`config.mk`:
```
export PLATFORM = ihp-sg13g2
export DESIGN_NAME = frame_pad_inserter
export DESIGN_NICKNAME = d
export VERILOG_FILES = /design/src/rtl/frame_pad_inserter_pkg.sv /design/src/rtl/frame_pad_inserter_pad_counter.sv /design/src/rtl/frame_pad_inserter.sv
export SDC_FILE = /design/constraint.sdc
export NUM_CORES = 1
export LEC_CHECK = 0
export BUFFER_PORTS_ARGS = -buffer_cell sg13g2_buf_2
export CORE_ASPECT_RATIO = 0.6
export CORE_MARGIN = 22
export CORE_UTILIZATION = 58
export CTS_BUF_LIST = sg13g2_buf_2 sg13g2_buf_4 sg13g2_buf_8
export DETAILED_ROUTE_END_ITERATION = 8
export PLACE_DENSITY = 0.83
export SLEW_MARGIN = 20
export SYNTH_ARGS = -nofsm -noshare
export SYNTH_HDL_FRONTEND = slang
export SYNTH_SLANG_ARGS = --single-unit
```
`constraint.sdc`:
```
create_clock -name clk -period 2.9 [get_ports clk]
set_input_delay 0.435 -clock clk [delete_from_list [all_inputs] [get_ports clk]]
set_output_delay 0.435 -clock clk [all_outputs]
set_load 0.05 [all_outputs]
```
`src/rtl/frame_pad_inserter_pkg.sv`:
```
// Shared ISP constants for the frame pad inserter.
// Holds the pad-mode encodings, the FSM state codes and the border helper.
package frame_pad_inserter_pkg;

  typedef logic [1:0] pad_mode_t;
  typedef logic [2:0] state_t;

  localparam pad_mode_t PAD_ZERO  = 2'd0;
  localparam pad_mode_t PAD_CONST = 2'd1;
  localparam pad_mode_t PAD_EDGE  = 2'd2;

  localparam state_t ST_IDLE   = 3'd0;
  localparam state_t ST_TOP    = 3'd1;
  localparam state_t ST_LEFT   = 3'd2;
  localparam state_t ST_BODY   = 3'd3;
  localparam state_t ST_RIGHT  = 3'd4;
  localparam state_t ST_BOTTOM = 3'd5;
  localparam state_t ST_DONE   = 3'd6;

  function automatic int border_of(input int kernel_size);
    return (kernel_size - 1) / 2;
  endfunction

endpackage

```
`src/rtl/frame_pad_inserter_pad_counter.sv`:
```
// Raster position of the next output pixel to be transferred.
// x wraps at the end of a padded row; y saturates one past the last padded row.
module pad_counter #(
  parameter int X_COUNT = 6,
  parameter int Y_COUNT = 5,
  parameter int XW      = 3,
  parameter int YW      = 3
) (
  input  logic          clk,
  input  logic          reset,
  input  logic          clear,
  input  logic          advance,
  output logic [XW-1:0] x,
  output logic [YW-1:0] y,
  output logic          row_end
);

  localparam logic [XW-1:0] X_LAST = XW'(X_COUNT - 1);
  localparam logic [YW-1:0] Y_END  = YW'(Y_COUNT);

  assign row_end = (x == X_LAST);

  always_ff @(posedge clk or posedge reset) begin
    if (reset) begin
      x <= '0;
      y <= '0;
    end else if (clear) begin
      x <= '0;
      y <= '0;
    end else if (advance) begin
      if (row_end) begin
        x <= '0;
        if (y != Y_END) y <= y + 1'b1;
      end else begin
        x <= x + 1'b1;
      end
    end
  end

endmodule

```
`src/rtl/frame_pad_inserter.sv`:
```
// Surrounds each incoming frame with a B-pixel border (zero, constant or edge-replicated).
// State and counters track transferred pixels; the registered output holds the pixel at that position.
module frame_pad_inserter
  import frame_pad_inserter_pkg::*;
#(
  parameter int WIDTH       = 320,
  parameter int HEIGHT      = 240,
  parameter int KERNEL_SIZE = 7,
  parameter int CHANNELS    = 3,
  parameter int DATA_W      = 8
) (
  input  logic                         clk,
  input  logic                         reset,
  input  logic                         newFrame,
  input  logic [1:0]                   padMode,
  input  logic [CHANNELS*DATA_W-1:0]   padValue,
  input  logic                         iValid,
  input  logic [CHANNELS*DATA_W-1:0]   iData,
  output logic                         oReady,
  output logic                         oValid,
  output logic [CHANNELS*DATA_W-1:0]   oData,
  input  logic                         iReady,
  output logic                         oDone,
  output logic                         oBusy
);

  localparam int PW = CHANNELS * DATA_W;
  localparam int B  = border_of(KERNEL_SIZE);
  localparam int TW = WIDTH + 2 * B;
  localparam int TH = HEIGHT + 2 * B;
  localparam int XW = $clog2(TW + 1);
  localparam int YW = $clog2(TH + 1);

  localparam logic [XW-1:0] X_LEFT_LAST = XW'(B - 1);
  localparam logic [XW-1:0] X_BODY_LAST = XW'(B + WIDTH - 1);
  localparam logic [YW-1:0] Y_TOP_LAST  = YW'(B - 1);
  localparam logic [YW-1:0] Y_ACT_LAST  = YW'(B + HEIGHT - 1);
  localparam logic [YW-1:0] Y_BOT_LAST  = YW'(TH - 1);

  state_t          state, nxt_state, tgt_state;
  pad_mode_t       mode_cap;
  logic [PW-1:0]   pad_cap, edge_hold, pad_pixel, load_data;
  logic            edge_held, mode_edge, load_valid;
  logic            xfer, can_load, accept, start;
  logic [XW-1:0]   x;
  logic [YW-1:0]   y;
  logic            row_end;

  assign xfer     = oValid && iReady;
  assign can_load = !oValid || iReady;
  assign start    = (state == ST_IDLE) && newFrame;
  assign accept   = oReady && iValid;
  assign oDone    = (state == ST_DONE);
  assign oBusy    = (state != ST_IDLE) && (state != ST_DONE);

  pad_counter #(
    .X_COUNT (TW),
    .Y_COUNT (TH),
    .XW      (XW),
    .YW      (YW)
  ) u_pad_counter (
    .clk     (clk),
    .reset   (reset),
    .clear   (start),
    .advance (xfer),
    .x       (x),
    .y       (y),
    .row_end (row_end)
  );

  always_comb begin
    nxt_state = state;
    case (state)
      ST_TOP:    if (row_end && y == Y_TOP_LAST) nxt_state = ST_LEFT;
      ST_LEFT:   if (x == X_LEFT_LAST) nxt_state = ST_BODY;
      ST_BODY:   if (x == X_BODY_LAST) nxt_state = ST_RIGHT;
      ST_RIGHT:  if (row_end) nxt_state = (y == Y_ACT_LAST) ? ST_BOTTOM : ST_LEFT;
      ST_BOTTOM: if (row_end && y == Y_BOT_LAST) nxt_state = ST_DONE;
      default:   nxt_state = state;
    endcase
  end

  // The pixel to load is the one at the position that follows any transfer happening now.
  assign tgt_state = xfer ? nxt_state : state;
  assign pad_pixel = (mode_cap == PAD_CONST) ? pad_cap : '0;
  assign mode_edge = (mode_cap == PAD_EDGE);

  always_comb begin
    oReady     = 1'b0;
    load_valid = 1'b0;
    load_data  = pad_pixel;
    if (can_load) begin
      case (tgt_state)
        ST_TOP, ST_BOTTOM: load_valid = 1'b1;
        ST_LEFT: begin
          if (mode_edge && !edge_held) begin
            oReady     = 1'b1;
            load_valid = iValid;
            load_data  = iData;
          end else begin
            load_valid = 1'b1;
            load_data  = mode_edge ? edge_hold : pad_pixel;
          end
        end
        ST_BODY: begin
          if (mode_edge && edge_held) begin
            load_valid = 1'b1;
            load_data  = edge_hold;
          end else begin
            oReady     = 1'b1;
            load_valid = iValid;
            load_data  = iData;
          end
        end
        ST_RIGHT: begin
          load_valid = 1'b1;
          load_data  = mode_edge ? edge_hold : pad_pixel;
        end
        default: load_valid = 1'b0;
      endcase
    end
  end

  always_ff @(posedge clk or posedge reset) begin
    if (reset) begin
      state <= ST_IDLE;
    end else begin
      case (state)
        ST_IDLE: if (newFrame) state <= ST_TOP;
        ST_DONE: state <= ST_IDLE;
        default: if (xfer) state <= nxt_state;
      endcase
    end
  end

  always_ff @(posedge clk or posedge reset) begin
    if (reset) begin
      mode_cap <= PAD_ZERO;
      pad_cap  <= '0;
    end else if (start) begin
      mode_cap <= padMode;
      pad_cap  <= padValue;
    end
  end

  // edge_hold doubles as first-pixel store (left pads, body 0) and last-pixel store (right pads).
  always_ff @(posedge clk or posedge reset) begin
    if (reset) begin
      edge_hold <= '0;
      edge_held <= 1'b0;
    end else begin
      if (start)
        edge_held <= 1'b0;
      else if (accept && tgt_state == ST_LEFT)
        edge_held <= 1'b1;
      else if (can_load && tgt_state == ST_BODY && mode_edge && edge_held)
        edge_held <= 1'b0;
      if (accept) edge_hold <= iData;
    end
  end

  always_ff @(posedge clk or posedge reset) begin
    if (reset) begin
      oValid <= 1'b0;
      oData  <= '0;
    end else if (can_load) begin
      oValid <= load_valid;
      if (load_valid) oData <= load_data;
    end
  end

endmodule

```
==> results of run 1 <==
## logic make-up after synthesis
group	Yosys count
buf+inv	47
compound gates	75
mux	51
simple gates	159
xor+xnor	13
flops	96
## per-layer routing
metal / share of wire / wire length [µm] / up-vias
Metal1: - / - / 1910
Metal2: 0.47 / 8320 / 1807
Metal3: 0.50 / 8900 / 136
Metal4: 0.035 / 624 / 2
Metal5: 0.0018 / 33 / -
## path summary, 6_finish.rpt
| path | from | end | slack (ps) | cells after the start |
|---|---|---|---|---|
| worst max-delay path | u_pad_counter.x[0] | oData[9] | 500 | 9 |
| worst min-delay path | oData[14] | oData[14] | 290 | 2 |
| worst max register to register | u_pad_counter.x[0] | oData[9] | 500 | 9 |
| worst min register to register | oData[14] | oData[14] | 290 | 2 |
| max in group asynchronous | reset | edge_hold[18] | 1600 | 5 |
| min in group asynchronous | reset | edge_hold[0] | 530 | 2 |
## critical path: stages (launching register included)
cell	delay, ps
dfrbpq_1	220
nand2b_1	120
nor4_2	180
nand4_1	220
a221oi_1	400
nand4_1	200
o21ai_1	380
buf_1	280
a221oi_1	130
o21ai_1	120
## layout by cell type, fill, tap and decap left out, drive strengths merged, types with 3 or more instances in the layout
| master | n |
|---|---|
| nand2b | 6 |
| a221oi | 30 |
| nor3 | 9 |
| and2 | 9 |
| nor4 | 3 |
| nand4 | 11 |
| a21oi | 9 |
| mux2 | 51 |
| a22oi | 4 |
| and3 | 27 |
| nor2 | 23 |
| nor2b | 7 |
| nand3 | 30 |
| dfrbpq | 96 |
| and4 | 7 |
| nand2 | 20 |
| buf | 149 |
| inv | 8 |
| xnor2 | 6 |
| o21ai | 31 |
| xor2 | 7 |
| or3 | 4 |
## power breakdown
group,switching (mW),internal (mW)
registers,0.0391,1.85
logic,0.0799,0.0645
clock network,0.308,0.426
## cell type report
class / count / area, µm² / share of cell area
inverters: 8 / 43.5 / 0.00445
clock buffers: 17 / 401 / 0.0410
flip-flops and latches: 96 / 4700 / 0.481
repair buffers: 132 / 1110 / 0.113
multi-input cells: 298 / 3530 / 0.361
## flip-flops by register name (all words and copies together), names as in the netlist
register,cells
pad_cap,24
state,3
oData,24
edge_held,1
oValid,1
edge_hold,24
mode_cap,2
u_pad_counter.y,8
u_pad_counter.x,9
## metrics by stage
step | hold slack, ps | power (mW) | std cells | setup slack, ps | util
finish | 294 | 2.76 | 551 | 499 | 0.654
global route | 308 | 2.84 | 551 | 329 | 0.654
CTS | 292 | 2.77 | 551 | 558 | 0.654
detailed placement | 284 | 2.04 | 534 | 425 | 0.627
global placement | 279 | 2.04 | 534 | 612 | 0.627
floorplan | 299 | 1.99 | 441 | 602 | -
==> flow_metrics.tcl, run 1 <==
set metrics [dict create \
    use_metal4 0.000318 \
    die_y_um 139 \
    power_density_nw_per_um2 282 \
    dr.pass1.iters 4 \
    yosys.area.top_type "dfrbpq_1" \
    grt_pass1_wl_um 27700 \
    port_buffers 82 \
    grt_pass1_vias 4048 \
    clockBufferDepth 2 \
    drv_fanout 1 \
    synth-xor-area-share 0.0215 \
    synth-seq-area-share 0.537 \
    initial_utilization 0.585 \
    gr-usage-all-layers 0.0851 \
    cp_max_fo 8 \
    synth.most_common_cell "dfrbpq_1" \
    antenna_left 0 \
    synth_area_um2 8760 \
    use_metal3 0.152 \
    cts.sinks 96 \
    synthMuxAreaShare 0.106 \
    finalSetupViolations 0 \
    drt-total-wl_um 17900 \
    grt_start_max_net_pins 17 \
    drt_iter0_markers 217 \
    cts_resized 0 \
    synth.avg_cell_area_um2 19.9 \
    grt-ovfl-total 0 \
    antenna_found_initial 0 \
    hold_viol_final 0 \
    violations "fanout limit" \
    cp-end-kind "flop" \
    num_vias 3855 \
    routed_via_density 7.00 \
    synth_area_leaders "dfrbpq_1 (54%), mux2_1 (11%), a221oi_1 (5.0%)" \
    required_ps 2990 \
    synth-compound-area-share 0.0981 \
    yosysWarnings 1 \
    period_minus_slack_ps 2400 \
    nWellTaps 0 \
    clockRootBuffer "buf_8" \
    timing.max_cap.violations 0 \
    clkTransAtPathRegs_ps 30 \
    slew_viol_final 0 \
    htree_levels 4 \
    mappedNetlistNets 496 \
    hp-class "flop to flop" \
    cts_made_buffers 17 \
    placed_cell_area_um2 9390 \
    syn_to_final_growth_pct 11.7 \
    grt_most_used_layer "Metal2" \
    max_slew_margin 0.831 \
    tns_ps 0 \
    detail_route.wl_per_cell_um 32.4 \
    p_leak_nw 384 \
    fin_area_um2 9790 \
    fin_nets 608 \
    clock.fmax_mhz 417 \
    dpl.hpwl_um 14300 \
    place_congestion 0.553 \
    ys_ff_latch 96 \
    netlist.area_leader.share 0.537 \
    use_metal2 0.192 \
    design.core.area_um2 15000 \
    ir_drop_v 0.00345 \
    start_kind "flop" \
    antenna_cells 0 \
    synth_comb_area_leader "simple AND/OR/NAND/NOR gates" \
    ios 83 \
    syn-instance-count 441 \
    drc 0 \
    fin_crit_sh 0.828 \
    layout-drive-gt1-share 0.185 \
    critPathArrivalTime_ps 2490 \
    dieArea_um2 28200 \
    num-fill-cells 706 \
    crit_type "flop to flop" \
    synthSimpleGateAreaFrac 0.178 \
    cts_post_setup_buffers_inserted 0 \
    postCtsHoldBufs 0 \
    fin_skew_ps 5.03 \
    status "complete, but fails checks" \
    fp.dieW_um 203 \
    cts_tree "done" \
    rsz0062_at_grt "false" \
    worst_pin_slew_ps 423 \
    synth_commonest_cells "dfrbpq_1 (96), mux2_1 (51), o21ai_1 (31)" \
    clkLatencyLatePin_ps 230 \
    synth_ff_type "dfrbpq_1" \
    synth_cell_types 31 \
    rows 25 \
]
No activity file was read; power rests on OpenSTA's default activity.
==> run 2, diff against run 1 <==
Clock period 2.9 ns to 2.4 ns, I/O delays scaled along.
==> flow_metrics.tcl, run 2 (same netlist as run 1, synthesis figures left out) <==
set metrics [dict create \
    routed_via_density 6.88 \
    grt-ovfl-total 0 \
    drc 0 \
    p_leak_nw 371 \
    wl_metal3_um 8840 \
    layout-drive-gt1-share 0.198 \
    reg_top3 "edge_hold: 24 flops, oData: 24 flops, pad_cap: 24 flops" \
    hold_viol_final 0 \
    crit_type "flop to output pin" \
    clkLatencyLatePin_ps 230 \
    clockBufferDepth 2 \
    fin_skew_ps 5.14 \
    worst_pin_slew_ps 336 \
    antenna_found_initial 0 \
    cp-endpoint "oReady" \
    r2r_setup_slack_ps 190 \
    critPathArrivalTime_ps 1880 \
    antenna_cells 0 \
    violations "fanout limit" \
    netSwitchingFraction 0.155 \
    fin_nets 619 \
    r2r_cells 10 \
    layout_commonest_cell "dfrbpq_1" \
    ir_drop_v 0.00250 \
    cts.sinks 96 \
    cts_made_buffers 17 \
    cp-end-kind "output pin" \
    p_int_mw 2.83 \
    wl_metal4_um 439 \
    num_vias 3867 \
    r2r-start "u_pad_counter.x[0]" \
    path_cells "nor2b_1 -> nand4_1 -> buf_1 -> nor3_1 -> o21ai_1 -> a221oi_1 -> and3_1 -> buf_2" \
    layout_common_cells "dfrbpq_1 (96), buf_2 (87), buf_1 (52), mux2_1 (51), o21ai_1 (31)" \
    cp_max_fo 6 \
    grt_pass1_wl_um 27600 \
    finalSetupViolations 0 \
    dr.pass1.iters 4 \
    slowest_delay_ps 300 \
    hp-class "flop to flop" \
    die_y_um 139 \
    power_density_nw_per_um2 337 \
    worstSetupStartpoint "u_pad_counter.x[0]" \
    place_congestion 0.542 \
    drt-metal2-wl_um 8590 \
    clkTransAtPathRegs_ps 30 \
    clock.fmax_mhz 446 \
    power_switching_mw 0.518 \
    rsz0062_at_grt "false" \
    required_ps 2040 \
    dpl.hpwl_um 14200 \
    initial_utilization 0.585 \
    period_minus_slack_ps 2240 \
    htree_levels 4 \
    grt_start_max_net_pins 17 \
    tns_ps 0 \
    detail_route.wl_per_cell_um 31.8 \
    fin_crit_sh 0.935 \
    clkPwrFrac 0.265 \
    hold_slack_ps 288 \
    syn_to_final_growth_pct 13.3 \
    rows 25 \
    start_kind "flop" \
    slew_viol_final 0 \
    grt_most_used_layer "Metal2" \
    dieArea_um2 28200 \
    slowest_stage "a221oi_1" \
    gr-usage-all-layers 0.0845 \
    worst_r2r_endpoint "oData[9]" \
    timing.final.ws_setup_ps 155 \
    p_seq_frac 0.681 \
    antenna_left 0 \
    max_slew_margin 0.866 \
    clockRootBuffer "buf_8" \
    drt-total-wl_um 17900 \
    design.core.area_um2 15000 \
    place_ws_ps 185 \
    p_comb_frac 0.053 \
    drt_iter0_markers 201 \
    fp.dieW_um 203 \
    use_metal3 0.151 \
    nWellTaps 0 \
    port_buffers 82 \
    postCtsHoldBufs 0 \
    drv_fanout 1 \
    use_metal2 0.190 \
    timing.max_cap.violations 0 \
    grt_pass1_vias 4118 \
    ios 83 \
    cts_tree "done" \
    status "complete, but fails checks" \
    use_metal4 0.00159 \
]
-- run 2: changes by cell type in the layout (fill, tap and decap cells not counted), sizes merged --
cell,change
buf,+11
-- run 2: worst min path at each step --
stage                      start      endpoint  cells past startpoint  slack [ps]
floorplan           edge_hold[0]  edge_hold[0]                      1         300
global placement        oData[2]      oData[2]                      2         280
detailed placement     oData[16]     oData[16]                      2         280
CTS                    oData[16]     oData[16]                      2         290
global route        padValue[15]   pad_cap[15]                      2         300
finish                 oData[15]     oData[15]                      2         290
-- run 2: final cells by class --
type,count,area [µm²]
clock buffer,17,401
multi-input combinational,298,3540
fill,723,5040
timing repair buffer,143,1240
sequential,96,4700
inverter,8,43.5
-- run 2: worst max-delay path: cells and delay by family (launching register included) --
family	cells	cell delay [ps]
and+or+nand+nor	4	700
buffers and inverters	2	290
DFF	1	240
AOI/OAI and AO/OA	2	430
-- run 2: repair_timing --
action                     CTS  global route
setup endpoints to repair    0            24
resized for setup            0             1
setup buffers                0             5
-- run 2: metrics by stage --
stage / area [µm²] / util / power (mW) / instances
6_report: 9930 / 0.663 / 3.34 / 562
3_5_place_dp: 9480 / 0.633 / 2.47 / 540
4_1_cts: 9880 / 0.660 / 3.35 / 557
3_3_place_gp: 9480 / 0.633 / 2.46 / 540
5_1_grt: 9930 / 0.663 / 3.43 / 562
2_1_floorplan: 8760 / - / 2.40 / 441
-- run 2: power groups by stage --
stage,combinational (mW),sequential [mW],clock [mW]
after floorplan,0.116,2.29,0
after global placement,0.166,2.29,0
after detailed placement,0.174,2.30,0
after CTS,0.175,2.28,0.899
after global routing,0.194,2.28,0.950
final,0.178,2.28,0.887
-- run 2: per-layer routing --
layer   part of all wire  vias to the layer above
Metal5                 0                        -
Metal4             0.025                        0
Metal3              0.49                      104
Metal2              0.48                     1826
Metal1                 -                     1937
==> run 3, diff against run 2 <==
==> constraint.sdc (replaced) <==
create_clock -name clk -period 2.4 [get_ports clk]
set_input_delay 0.48 -clock clk [delete_from_list [all_inputs] [get_ports clk]]
set_output_delay 0.48 -clock clk [all_outputs]
set_load 0.05 [all_outputs]
==> flow_metrics.tcl, run 3 (same netlist as run 1, synthesis figures left out) <==
set metrics [dict create \
    status "complete, but fails checks" \
    violations "fanout limit" \
    drv_fanout 1 \
    critPathArrivalTime_ps 1820 \
    cts_made_buffers 17 \
    reg_top3 "edge_hold: 24 flops, oData: 24 flops, pad_cap: 24 flops" \
    tns_ps 0 \
    dp.cells 542 \
    place_ws_ps 34.8 \
    ios 83 \
    die_y_um 139 \
    max_slew_margin 0.861 \
    gr-usage-all-layers 0.0852 \
    port_buffers 82 \
    cts.sinks 96 \
    hold_slack_ps 288 \
    htree_levels 4 \
    ir_drop_v 0.00356 \
    drt_iter0_markers 298 \
    cp_max_fo 5 \
    design.core.area_um2 15000 \
    grt_pass1_wl_um 27800 \
    clockBufferDepth 2 \
    multiInputGateArea_um2 3550 \
    fin_area_um2 9970 \
    dieArea_um2 28200 \
    fin_cells 567 \
    required_ps 1920 \
    slew_viol_final 0 \
    utilization 0.666 \
    drc 0 \
    drt-total-wl_um 18000 \
    fin_skew_ps 6.55 \
    layout_commonest_cell "dfrbpq_1" \
    place_congestion 0.562 \
    dr.pass1.iters 4 \
    detail_route.wl_per_cell_um 31.8 \
    antenna_left 0 \
    layout_common_cells "dfrbpq_1 (94), buf_2 (87), buf_1 (58), mux2_1 (51), o21ai_1 (31)" \
    finalSetupViolations 0 \
    cts_tree "done" \
    antenna_cells 0 \
    routed_via_density 6.95 \
    clock.fmax_mhz 435 \
    timing.final.ws_setup_ps 101 \
    r2r_cells 12 \
    placed_cell_area_um2 9470 \
    fp.dieW_um 203 \
    num_vias 3939 \
    timing.max_cap.violations 0 \
    seq_area_um2 4710 \
    num-fill-cells 680 \
    fin_crit_sh 0.958 \
    grt_pass1_vias 4041 \
    power_density_nw_per_um2 337 \
    grt-ovfl-total 0 \
    r2r_setup_slack_ps 190 \
    clockRootBuffer "buf_8" \
    period_minus_slack_ps 2300 \
    initial_utilization 0.585 \
    syn_to_final_growth_pct 13.7 \
    clkLatencyLatePin_ps 230 \
    worst_pin_slew_ps 348 \
    dpl.hpwl_um 14100 \
    grt_start_max_net_pins 17 \
    cp-end-kind "output pin" \
    p_leak_nw 379 \
    antenna_found_initial 0 \
    nWellTaps 0 \
    crit_type "flop to output pin" \
    layout-drive-gt1-share 0.205 \
    hold_depth 2 \
    hp-class "flop to flop" \
    start_kind "flop" \
    clkTransAtPathRegs_ps 30 \
    p_total_mw 3.36 \
    hold_viol_final 0 \
    rows 25 \
    fin_nets 624 \
]
==> run 3: path summary, 6_finish.rpt <==
| check | end | start |
|---|---|---|
| worst max-delay path | oReady | u_pad_counter.y[6] |
| worst min-delay path | oData[15] | oData[15] |
| worst max register to register | oData[3] | u_pad_counter.x[1] |
| worst min register to register | oData[15] | oData[15] |
| max in group asynchronous | oData[13] | reset |
| min in group asynchronous | pad_cap[23] | reset |
==> run 3: cell type report <==
class,instances,area share
sequential,96,0.472
multi-input combinational,298,0.357
timing repair buffer,148,0.127
clock buffer,17,0.0402
inverter,8,0.00437
==> run 3: power breakdown <==
group          switching (mW)  internal (mW)
Clock                   0.383          0.516
Combinational          0.0966         0.0859
Sequential             0.0514           2.23
==> run 3: metal layers <==
metal   vias to the layer above  track usage  share of wire  wire length (µm)
Metal5                        -            0              0                 0
Metal4                        2            0          0.027               480
Metal3                      128        0.151           0.50              9000
Metal2                     1856        0.194           0.47              8550
Metal1                     1953            -              -                 -
==> run 3: critical path: stages (launching register included) <==
cell and delay (ps):
dfrbpq_1 220, and4_2 240, nand4_1 140, a221oi_1 220, o21ai_1 150, a221oi_1 280
and3_1 200, buf_4 140
==> run 3: repair_timing <==
item                       CTS  global route
resized for setup            0             8
setup endpoints to repair    1             4
setup buffers                3             5
hold buffers                 0             0
hold endpoints to repair     0             0
pin swaps                    1             9
